File: config.mk
export PLATFORM = asap7
export DESIGN_NAME = var_delay_ctrl
export DESIGN_NICKNAME = d
export VERILOG_FILES = /design/src/rtl/var_delay_pkg.sv /design/src/rtl/var_delay_ram.sv /design/src/rtl/var_delay_ctrl.sv
export SDC_FILE = /design/constraint.sdc
export NUM_CORES = 1
export LEC_CHECK = 0
export ABC_AREA = 0
export BUFFER_PORTS_ARGS = -buffer_cell BUFx4_ASAP7_75t_R
export CELL_PAD_IN_SITES_DETAIL_PLACEMENT = 0
export CELL_PAD_IN_SITES_GLOBAL_PLACEMENT = 1
export CORE_ASPECT_RATIO = 2
export CORE_MARGIN = 1
export CORE_UTILIZATION = 41
export CORNER = WC
export CTS_CLUSTER_DIAMETER = 40
export CTS_CLUSTER_SIZE = 20
export DETAILED_ROUTE_END_ITERATION = 7
export GPL_TIMING_DRIVEN = 0
export PLACE_DENSITY_LB_ADDON = 0.1
export SLEW_MARGIN = 20
export SYNTH_ARGS = -nofsm -noshare
export SYNTH_HDL_FRONTEND = slang
export SYNTH_SLANG_ARGS = --single-unit
File: constraint.sdc
# times in ps, capacitances in fF
create_clock -name clk -period 610 [get_ports clk]
set_clock_uncertainty 10 [all_clocks]
set_input_delay 30.5 -clock clk [delete_from_list [all_inputs] [get_ports clk]]
set_output_delay 30.5 -clock clk [all_outputs]
set_load 1 [all_outputs]
File: src/rtl/var_delay_pkg.sv
// Shared definitions for the variable delay line: FSM states, config width
// and the address-width helper.
package var_delay_pkg;

    typedef enum logic {
        FILL = 1'b0,
        RUN  = 1'b1
    } state_t;

    localparam int CFG_DLY_W = 9;

    function automatic int clog2(input int value);
        int r;
        r = 0;
        while ((1 << r) < value) r++;
        return r;
    endfunction

endpackage

File: src/rtl/var_delay_ram.sv
// Delay-line storage: one write port, one registered read port (read-first),
// with a resettable valid bit per entry.
module var_delay_ram
    import var_delay_pkg::*;
#(
    parameter int DATA_W = 8,
    parameter int DEPTH  = 16,
    parameter int ADDR_W = clog2(DEPTH)
) (
    input  logic              clk,
    input  logic              rst,
    input  logic              en,
    input  logic [ADDR_W-1:0] wr_addr,
    input  logic              wr_vld,
    input  logic [DATA_W-1:0] wr_data,
    input  logic [ADDR_W-1:0] rd_addr,
    output logic              rd_vld,
    output logic [DATA_W-1:0] rd_data
);

    logic [DATA_W-1:0] mem [DEPTH];
    logic [DEPTH-1:0]  mem_vld;

    always_ff @(posedge clk) begin
        if (en) mem[wr_addr] <= wr_data;
    end

    always_ff @(posedge clk) begin
        if (rst) begin
            mem_vld <= '0;
        end else if (en) begin
            mem_vld[wr_addr] <= wr_vld;
        end
    end

    // Read stage: returns the entry as it was before this edge's write.
    always_ff @(posedge clk) begin
        if (rst) begin
            rd_vld  <= 1'b0;
            rd_data <= '0;
        end else if (en) begin
            rd_vld  <= mem_vld[rd_addr];
            rd_data <= mem[rd_addr];
        end
    end

endmodule

File: src/rtl/var_delay_ctrl.sv
// Variable delay line controller with runtime-reconfigurable delay.
// Define VAR_DELAY_FLUSH_EN to force out to zero while refilling.
module var_delay_ctrl
    import var_delay_pkg::*;
#(
    parameter int WIDTH_SIGNAL  = 8,
    parameter int MAX_DELAY     = 16,
    parameter int DEFAULT_DELAY = 3
) (
    input  logic                    clk,
    input  logic                    rst,
    input  logic                    en,
    input  logic [WIDTH_SIGNAL-1:0] in,
    input  logic                    in_vld,
    input  logic                    cfg_req,
    input  logic [CFG_DLY_W-1:0]    cfg_dly,
    output logic                    cfg_ack,
    output logic                    cfg_err,
    output logic [WIDTH_SIGNAL-1:0] out,
    output logic                    out_vld,
    output logic                    busy
);

    localparam int                   ADDR_W  = clog2(MAX_DELAY);
    localparam logic [CFG_DLY_W-1:0] MAX_D   = CFG_DLY_W'(MAX_DELAY);
    localparam logic [ADDR_W-1:0]    WP_LAST = ADDR_W'(MAX_DELAY - 1);

    function automatic logic [CFG_DLY_W-1:0] sat_dly(input logic [CFG_DLY_W-1:0] req);
        if (req == '0) return CFG_DLY_W'(1);
        if (req > MAX_D) return MAX_D;
        return req;
    endfunction

    function automatic logic dly_clamped(input logic [CFG_DLY_W-1:0] req);
        return (req == '0) || (req > MAX_D);
    endfunction

    // Modular subtract done in the wider config width so d == MAX_DELAY works.
    function automatic logic [ADDR_W-1:0] wrap_sub(input logic [ADDR_W-1:0] ptr,
                                                   input logic [CFG_DLY_W-1:0] d);
        logic [CFG_DLY_W-1:0] p;
        p = CFG_DLY_W'(ptr);
        if (p >= d) return ADDR_W'(p - d);
        return ADDR_W'(p + MAX_D - d);
    endfunction

    state_t                  state, state_nxt;
    logic [CFG_DLY_W-1:0]    dly, fill_cnt;
    logic [ADDR_W-1:0]       wp, rd_addr;
    logic                    accept;
    logic                    vld_gate_p1, rd_vld_p1;
    logic [WIDTH_SIGNAL-1:0] rd_data_p1;

    assign accept  = en & cfg_req;
    // The read register lands one edge later, so reading wp - D now yields
    // the sample written D en-cycles before the edge that presents it.
    assign rd_addr = wrap_sub(wp, dly);

    always_ff @(posedge clk) begin
        if (rst) state <= FILL;
        else     state <= state_nxt;
    end

    always_comb begin
        state_nxt = state;
        if (en) begin
            if (accept) begin
                state_nxt = FILL;
            end else if (state == FILL && fill_cnt == dly - CFG_DLY_W'(1)) begin
                state_nxt = RUN;
            end
        end
    end

    always_ff @(posedge clk) begin
        if (rst) begin
            dly         <= CFG_DLY_W'(DEFAULT_DELAY);
            fill_cnt    <= '0;
            wp          <= '0;
            cfg_ack     <= 1'b0;
            cfg_err     <= 1'b0;
            vld_gate_p1 <= 1'b0;
        end else begin
            cfg_ack <= accept;
            if (en) begin
                wp          <= (wp == WP_LAST) ? '0 : wp + ADDR_W'(1);
                vld_gate_p1 <= (state == RUN) && !accept;
                if (accept) begin
                    dly      <= sat_dly(cfg_dly);
                    fill_cnt <= '0;
                    if (dly_clamped(cfg_dly)) cfg_err <= 1'b1;
                end else if (state == FILL) begin
                    fill_cnt <= fill_cnt + CFG_DLY_W'(1);
                end
            end
        end
    end

    var_delay_ram #(
        .DATA_W (WIDTH_SIGNAL),
        .DEPTH  (MAX_DELAY),
        .ADDR_W (ADDR_W)
    ) u_ram (
        .clk     (clk),
        .rst     (rst),
        .en      (en),
        .wr_addr (wp),
        .wr_vld  (in_vld),
        .wr_data (in),
        .rd_addr (rd_addr),
        .rd_vld  (rd_vld_p1),
        .rd_data (rd_data_p1)
    );

    // Output stage: read register gated by the fill state.
`ifdef VAR_DELAY_FLUSH_EN
    assign out = (state == FILL) ? '0 : rd_data_p1;
`else
    assign out = rd_data_p1;
`endif
    assign out_vld = vld_gate_p1 & rd_vld_p1;
    assign busy    = (state == FILL);

endmodule

==> results of run 1 <==
-- metrics by stage --
step / cells / util [%] / setup TNS (ps)
3_3_place_gp: 1155 / 44.31 / -275.1
5_1_grt: 1216 / 47.54 / 0
2_1_floorplan: 942 / - / 0
4_1_cts: 1215 / 47.51 / 0
6_report: 1216 / 47.54 / 0
3_5_place_dp: 1155 / 44.31 / -268.7
-- worst min path at each step --
stage / endpoint / slack (ps)
final: u_ram.rd_data[7] / 2
after detailed placement: u_ram.rd_data[7] / 76
after global routing: dly[3] / 2
after global placement: u_ram.rd_vld / 76
after CTS: u_ram.rd_data[7] / 0.4
after floorplan: u_ram.mem[1][5] / 33
-- registers in the layout, indices dropped and copies added (netlist names) --
name	flops
u_ram.mem	128
u_ram.mem_vld	16
fill_cnt	9
u_ram.rd_data	8
dly	5
wp	4
cfg_ack	1
cfg_err	1
state	1
u_ram.rd_vld	1
vld_gate_p1	1
-- logic make-up (layout without fill, tap and decap cells) --
group / Yosys count / in the layout / synth area share (%)
AND/OR/NAND/NOR: 393 / 393 / 28.78
AO/OA/AOI/OAI: 242 / 242 / 20.83
flip-flops: 175 / 175 / 41.56
buffers and inverters: 115 / 209 / 6.590
XOR/XNOR: 15 / 15 / 1.971
adder cells (fa/ha/maj): 2 / 2 / 0.2731
-- Yosys cell counts, types with 3 or more instances --
cell and instances:
INVx1 26, BUFx4f 3, OAI21x1 5, AO22x1 17, AND2x4 10, OR3x1 103
XNOR2x2 6, AND5x1 3, OR4x1 6, AND2x2 62, OR2x2 4, OA211x2 30
DFFHQNx1 175, OA21x2 78, AND4x1 5, BUFx2 70, NOR2x1 73, AO21x1 97
AND3x1 32, BUFx3 10, BUFx6f 3, XOR2x2 8, NAND2x1 92, AOI221x1 10
-- where the power goes --
part	total [uW]	leakage, uW	internal (uW)	switching (uW)
clock network	301	0.155	184	116
registers	325	0.544	307	16.9
logic	165	1.13	85.7	77.8
-- what timing repair did --
action | 4_1_cts | 5_1_grt
endpoints found under the hold margin | 59 | 1
gates resized for setup | 4 | 0
setup buffers | 1 | 0
hold buffers | 28 | 1
setup endpoints to repair | 9 | 0
-- area by class of cell --
type | instances | area, um2
flip-flops and latches | 175 | 51.03
clock inverters | 9 | 0.8456
plain buffers | 86 | 6.809
inverters | 29 | 1.341
clock buffers | 22 | 6.474
fillers | 1609 | 155.6
well taps | 180 | 5.249
repair buffers | 63 | 5.555
multi-input cells | 652 | 63.67
-- metal layers --
metal  share of wire [%]  up-vias  track usage, %
M1                     -     3370               -
M2                    35     4967           21.14
M3                    59      315           26.22
M4                   4.5       29           2.154
M5                   1.4        0           1.962
M6                     0        0               0
M7                     0        -               0
-- layout by cell type, fill, tap and decap left out, drive strengths merged --
master / synthesis / layout
AND2: 72 / 72
AND3: 32 / 32
AND4: 5 / 5
AND5: 3 / 3
AO21: 97 / 97
AO22: 17 / 17
AOI21: 2 / 2
AOI22: 1 / 1
AOI221: 10 / 10
BUF: 86 / 171
DFFHQN: 175 / 175
FA: 1 / 1
INV: 29 / 38
MAJ: 1 / 1
NAND2: 92 / 92
NOR2: 73 / 73
NOR3: 1 / 1
OA21: 78 / 78
OA211: 30 / 30
OA222: 1 / 1
OA31: 1 / 1
OAI21: 5 / 5
OR2: 4 / 4
OR3: 103 / 103
OR4: 6 / 6
OR5: 2 / 2
XNOR2: 7 / 7
XOR2: 8 / 8
-- critical path, cell delays in order (launching register included) --
cell and delay, ps:
DFFHQNx1 81, BUFx3 47, INVx2 25, NOR2x1 23, FAx1 62, BUFx3 55, INVx2 35, BUFx2 59
OR3x1 51, AND3x1 32, AOI221x1 34, OA31x2 48
==> run_results.csv, run 1 <==
group,metric,value,unit
outcome,status,"complete, no violations",
worst_setup_path,ff2ff_path_depth,11,
worst_hold_path,min_path_type,"primary input to register",
worst_setup_path,start_kind,"register",
timing,finalCritPeriodShare,97.12,%
timing,finalSetupViolCount,0,
logic_synthesis,syn_inst,942,
logic_synthesis,synth-seq-cells,175,
route,vias_per_cell,7.139,
logic_synthesis,synthArstFlopShare,0,%
worst_setup_path,cp.arrival,673,ps
worst_hold_path,hp-start,"rst",
worst_hold_path,hold_depth,5,
worst_setup_path,path_max_fanout,10,
place,place_ws,-38.13,ps
clock_network,cts-buffers-inserted,17,
logic_synthesis,synth_seq_area_share,41.56,%
floorplanning,dieArea,376.9,um2
route,ant_nets,0,
timing,slew_headroom,49.57,%
place,placed_area,131.4,um2
route,vias,8681,
floorplanning,ioPinCount,34,
logic_synthesis,syn_area,122.8,um2
clock_network,root_buffer,"BUFx8",
floorplanning,die_y,26.47,um
grt,grt_overflow,0,
route,route.m3.wl,1945,um
worst_setup_path,r2r_start,"wp[0]",
power,p_per_area,5607,mW/mm2
timing,fmax,1.688,GHz
worst_setup_path,reg2reg_slack,18,ps
timing,hold_ws,2.237,ps
timing,tightestPinTransition,161.4,ps
worst_setup_path,required,691,ps
logic_synthesis,synth.largest_area_cell,"DFFHQNx1",
floorplanning,coreArea,296.6,um2
finish,drive_gt1_share,37.16,%
timing,fin_ws,17.59,ps
power,power_leakage,1.826,uW
clock_network,cts_tree,"done",
grt,grt_max_degree,17,
timing,post-route-min-period,592.4,ps
route,drc,0,
clock_network,path_clk_slew,20,ps
finish,diodes,0,
clock_network,cts.sinks,175,
worst_setup_path,crit_end,"u_ram.rd_data[5]",
logic_synthesis,syn_nets,965,
route,routedWlPerCell,2.719,um
place,place_congestion,0.5738,
worst_setup_path,r2r_end,"u_ram.rd_data[5]",
route,wl,3306,um
grt,grt_pass1_wl,4712,um
route,first_iter_violations,65,
finish,nets,1047,
logic_synthesis,synthTopCellsByArea,"DFFHQNx1 (42%), OR3x1 (7.3%), AO21x1 (6.9%)",
floorplanning,fp-row-count,90,
finish,syn_to_final_growth,14.81,%
timing,rsz0062_at_grt,"no",
worst_setup_path,critPathLaunch,"wp[0]",
logic_synthesis,synth_cell_types,35,
floorplanning,die_width,14.24,um
logic_synthesis,avgSynthCellArea,0.1304,um2
clock_network,clkLatencyLatePin,119,ps
grt,track_usage,10.81,%
logic_synthesis,synthFlopType,"DFFHQNx1",
power,irDropWorstVdd,0.002266,V
clock_network,cts_buffer_depth,2,
worst_setup_path,cp-end-kind,"register",
run,timing.max_cap.violations,0,
place,portBuffers,33,
place,place_hpwl,2379,um
grt,first_global_vias,7689,
route,m2Wirelength,1166,um
route,first_pass_iters,4,
power,report.power.total,790.5,uW
floorplanning,start_util,41.41,%
route,wl_m4,148,um
timing,finalHoldViolCount,0,
finish,finish.instance_area,141.0,um2
timing,finalMaxSlewViolations,0,
logic_synthesis,synth.top_cell.area_share,41.56,%
worst_setup_path,path_class,"register to register",
logic_synthesis,yosysWarnings,1,
clock_network,htreeDepth,4,
(Power assumes the default switching activity.)
==> inputs of run 2 (changes only) <==
CORE_MARGIN = 1.2   (was 1)
PLACE_DENSITY = 0.69   (was unset)
PLACE_DENSITY_LB_ADDON = unset   (was 0.1)
==> run 2 against run 1 <==
Net effect: power increased by 0.22%; via count rose by 1.1%; design area grew 0.60%; register-to-register slack better by 8 ps; critical path depth is the same; wire length shrank 4.6%; critical endpoint is now u_ram.rd_data[1].
==> run_results.csv, run 2 (same netlist as run 1, synthesis figures left out) <==
group,metric,value,unit
outcome,status,"complete, no violations",
finish,top_regs,"u_ram.mem (128), u_ram.mem_vld (16), fill_cnt (9)",
worst_setup_path,required,686,ps
clock_network,path_clk_slew,20,ps
worst_setup_path,cp.arrival,661,ps
clock_network,cts-buffers-inserted,17,
grt,grt_max_degree,17,
power,report.power.total,792.2,uW
grt,track_usage,9.717,%
floorplanning,dieArea,393.4,um2
finish,drive_gt1_share,37.34,%
power,power_leakage,1.830,uW
place,portBuffers,33,
worst_setup_path,ff2ff_path_depth,11,
floorplanning,fp-row-count,90,
finish,largest_register_ffs,128,
route,m2Wirelength,1227,um
worst_setup_path,cpPeakStageDelay,81,ps
timing,rsz0062_at_grt,"no",
floorplanning,die_width,14.64,um
worst_hold_path,min_to,"dly[2]",
route,wl,3155,um
run,timing.max_cap.violations,0,
finish,fin_util,48.03,%
route,first_pass_iters,4,
power,irDropWorstVdd,0.002244,V
worst_setup_path,cp_top_family,"buffers and inverters",
finish,final_cell_mix,"DFFHQNx1 (175), OR3x1 (103), BUFx2 (100), AO21x1 (97), NAND2x1 (92)",
power,p_per_area,5586,mW/mm2
worst_hold_path,hold_depth,4,
timing,finalSetupViolCount,0,
timing,slew_headroom,42.06,%
grt,grt_overflow,0,
grt,grt_pass1_wl,4587,um
grt,first_global_vias,7680,
finish,top_register,"u_ram.mem",
timing,finalMaxSlewViolations,0,
route,ant_nets,0,
worst_setup_path,r2r_start,"wp[0]",
clock_network,cts_buffer_depth,2,
worst_setup_path,start_kind,"register",
worst_setup_path,path_cells,"BUFx3 > INVx2 > NOR2x1 > FAx1 > BUFx3 > INVx2 > BUFx2 > OR3x1 > AND3x1 > AO22x1 > AOI221x1",
worst_setup_path,crit_cells,11,
place,place_congestion,0.5815,
finish,nets,1049,
floorplanning,start_util,41.59,%
clock_network,clkLatencyLatePin,117,ps
timing,finalCritPeriodShare,95.76,%
place,dp_cells,1155,
clock_network,htreeDepth,4,
route,vias,8777,
worst_setup_path,critPathBufInv,5,
clock_network,cts.sinks,175,
worst_hold_path,hp-start,"cfg_dly[2]",
route,first_iter_violations,155,
timing,setup_tns,0,ps
finish,final_common_cell,"DFFHQNx1",
timing,fmax,1.712,GHz
worst_setup_path,reg2reg_slack,26,ps
timing,hold_ws,5.708,ps
route,wl_m4,165,um
finish,layoutNonFillerInstCount,1219,
worst_setup_path,cp-end-kind,"register",
worst_setup_path,path_class,"register to register",
clock_network,cts_tree,"done",
floorplanning,die_y,26.87,um
timing,tightestPinTransition,185.4,ps
place,place_hpwl,2253,um
floorplanning,ioPinCount,34,
timing,finalHoldViolCount,0,
worst_hold_path,min_path_type,"primary input to register",
route,route.m3.wl,1701,um
route,routedWlPerCell,2.588,um
route,drc,0,
worst_setup_path,cp_slowest_cell,"DFFHQNx1",
worst_setup_path,path_max_fanout,10,
worst_setup_path,r2r_end,"u_ram.rd_data[1]",
timing,post-route-min-period,584.1,ps
floorplanning,coreArea,295.2,um2
clock_network,root_buffer,"BUFx8",
route,vias_per_cell,7.200,
finish,diodes,0,
finish,syn_to_final_growth,15.50,%
-- run 2: report_power, final --
part | switching (uW) | internal [uW]
Clock | 120 | 184
Sequential | 17.0 | 307
Combinational | 76.0 | 85.9
Total | 213 | 577
-- run 2: worst reg2reg max path, stage delays in order (launching register included) --
cell and delay [ps]:
DFFHQNx1 81, BUFx3 46, INVx2 24, NOR2x1 25
FAx1 65, BUFx3 57, INVx2 39, BUFx2 58
OR3x1 53, AND3x1 25, AO22x1 47, AOI221x1 27
-- run 2: cell type report --
class                      count  area (um2)
clock buffer                  21       6.357
tap                          180       5.249
fill                        1513       153.4
clock inverter                11       1.677
sequential                   175       51.03
buffer                        86       6.794
inverter                      29       1.341
multi-input combinational    652       63.67
timing repair buffer          65       5.701
-- run 2: repair_timing --
action                                  4_1_cts  5_1_grt
resized for setup                             3        0
endpoints found under the setup margin        9        0
hold endpoints to repair                     59        0
setup buffers                                 2        0
hold buffers                                 30        0
-- run 2: per-stage QoR --
step / instance area [um2] / setup WS, ps
3_5_place_dp: 131.4 / -35.71
3_3_place_gp: 131.4 / -40.28
6_report: 141.8 / 25.85
5_1_grt: 141.8 / 2.861
2_1_floorplan: 122.8 / 45.16
4_1_cts: 141.8 / 23.57
-- run 2: how the worst max path moves through the flow --
| stage | startpoint | endpoint | slack, ps |
|---|---|---|---|
| 2_1_floorplan | wp[0] | u_ram.rd_data[5] | 45 |
| 6_report | wp[0] | u_ram.rd_data[1] | 26 |
| 4_1_cts | wp[0] | u_ram.rd_data[0] | 24 |
| 5_1_grt | wp[0] | u_ram.rd_data[1] | 3 |
| 3_5_place_dp | wp[0] | u_ram.rd_data[0] | -36 |
| 3_3_place_gp | wp[0] | u_ram.rd_data[5] | -40 |
-- run 2: per-layer routing --
| metal | vias up | track usage [%] | part of all wire (%) |
|---|---|---|---|
| M5 | 0 | 2.296 | 1.9 |
| M2 | 5049 | 21.29 | 39 |
| M6 | 0 | 0 | 0 |
| M7 | - | 0 | 0 |
| M1 | 3375 | - | - |
| M4 | 41 | 1.935 | 5.2 |
| M3 | 312 | 21.32 | 54 |
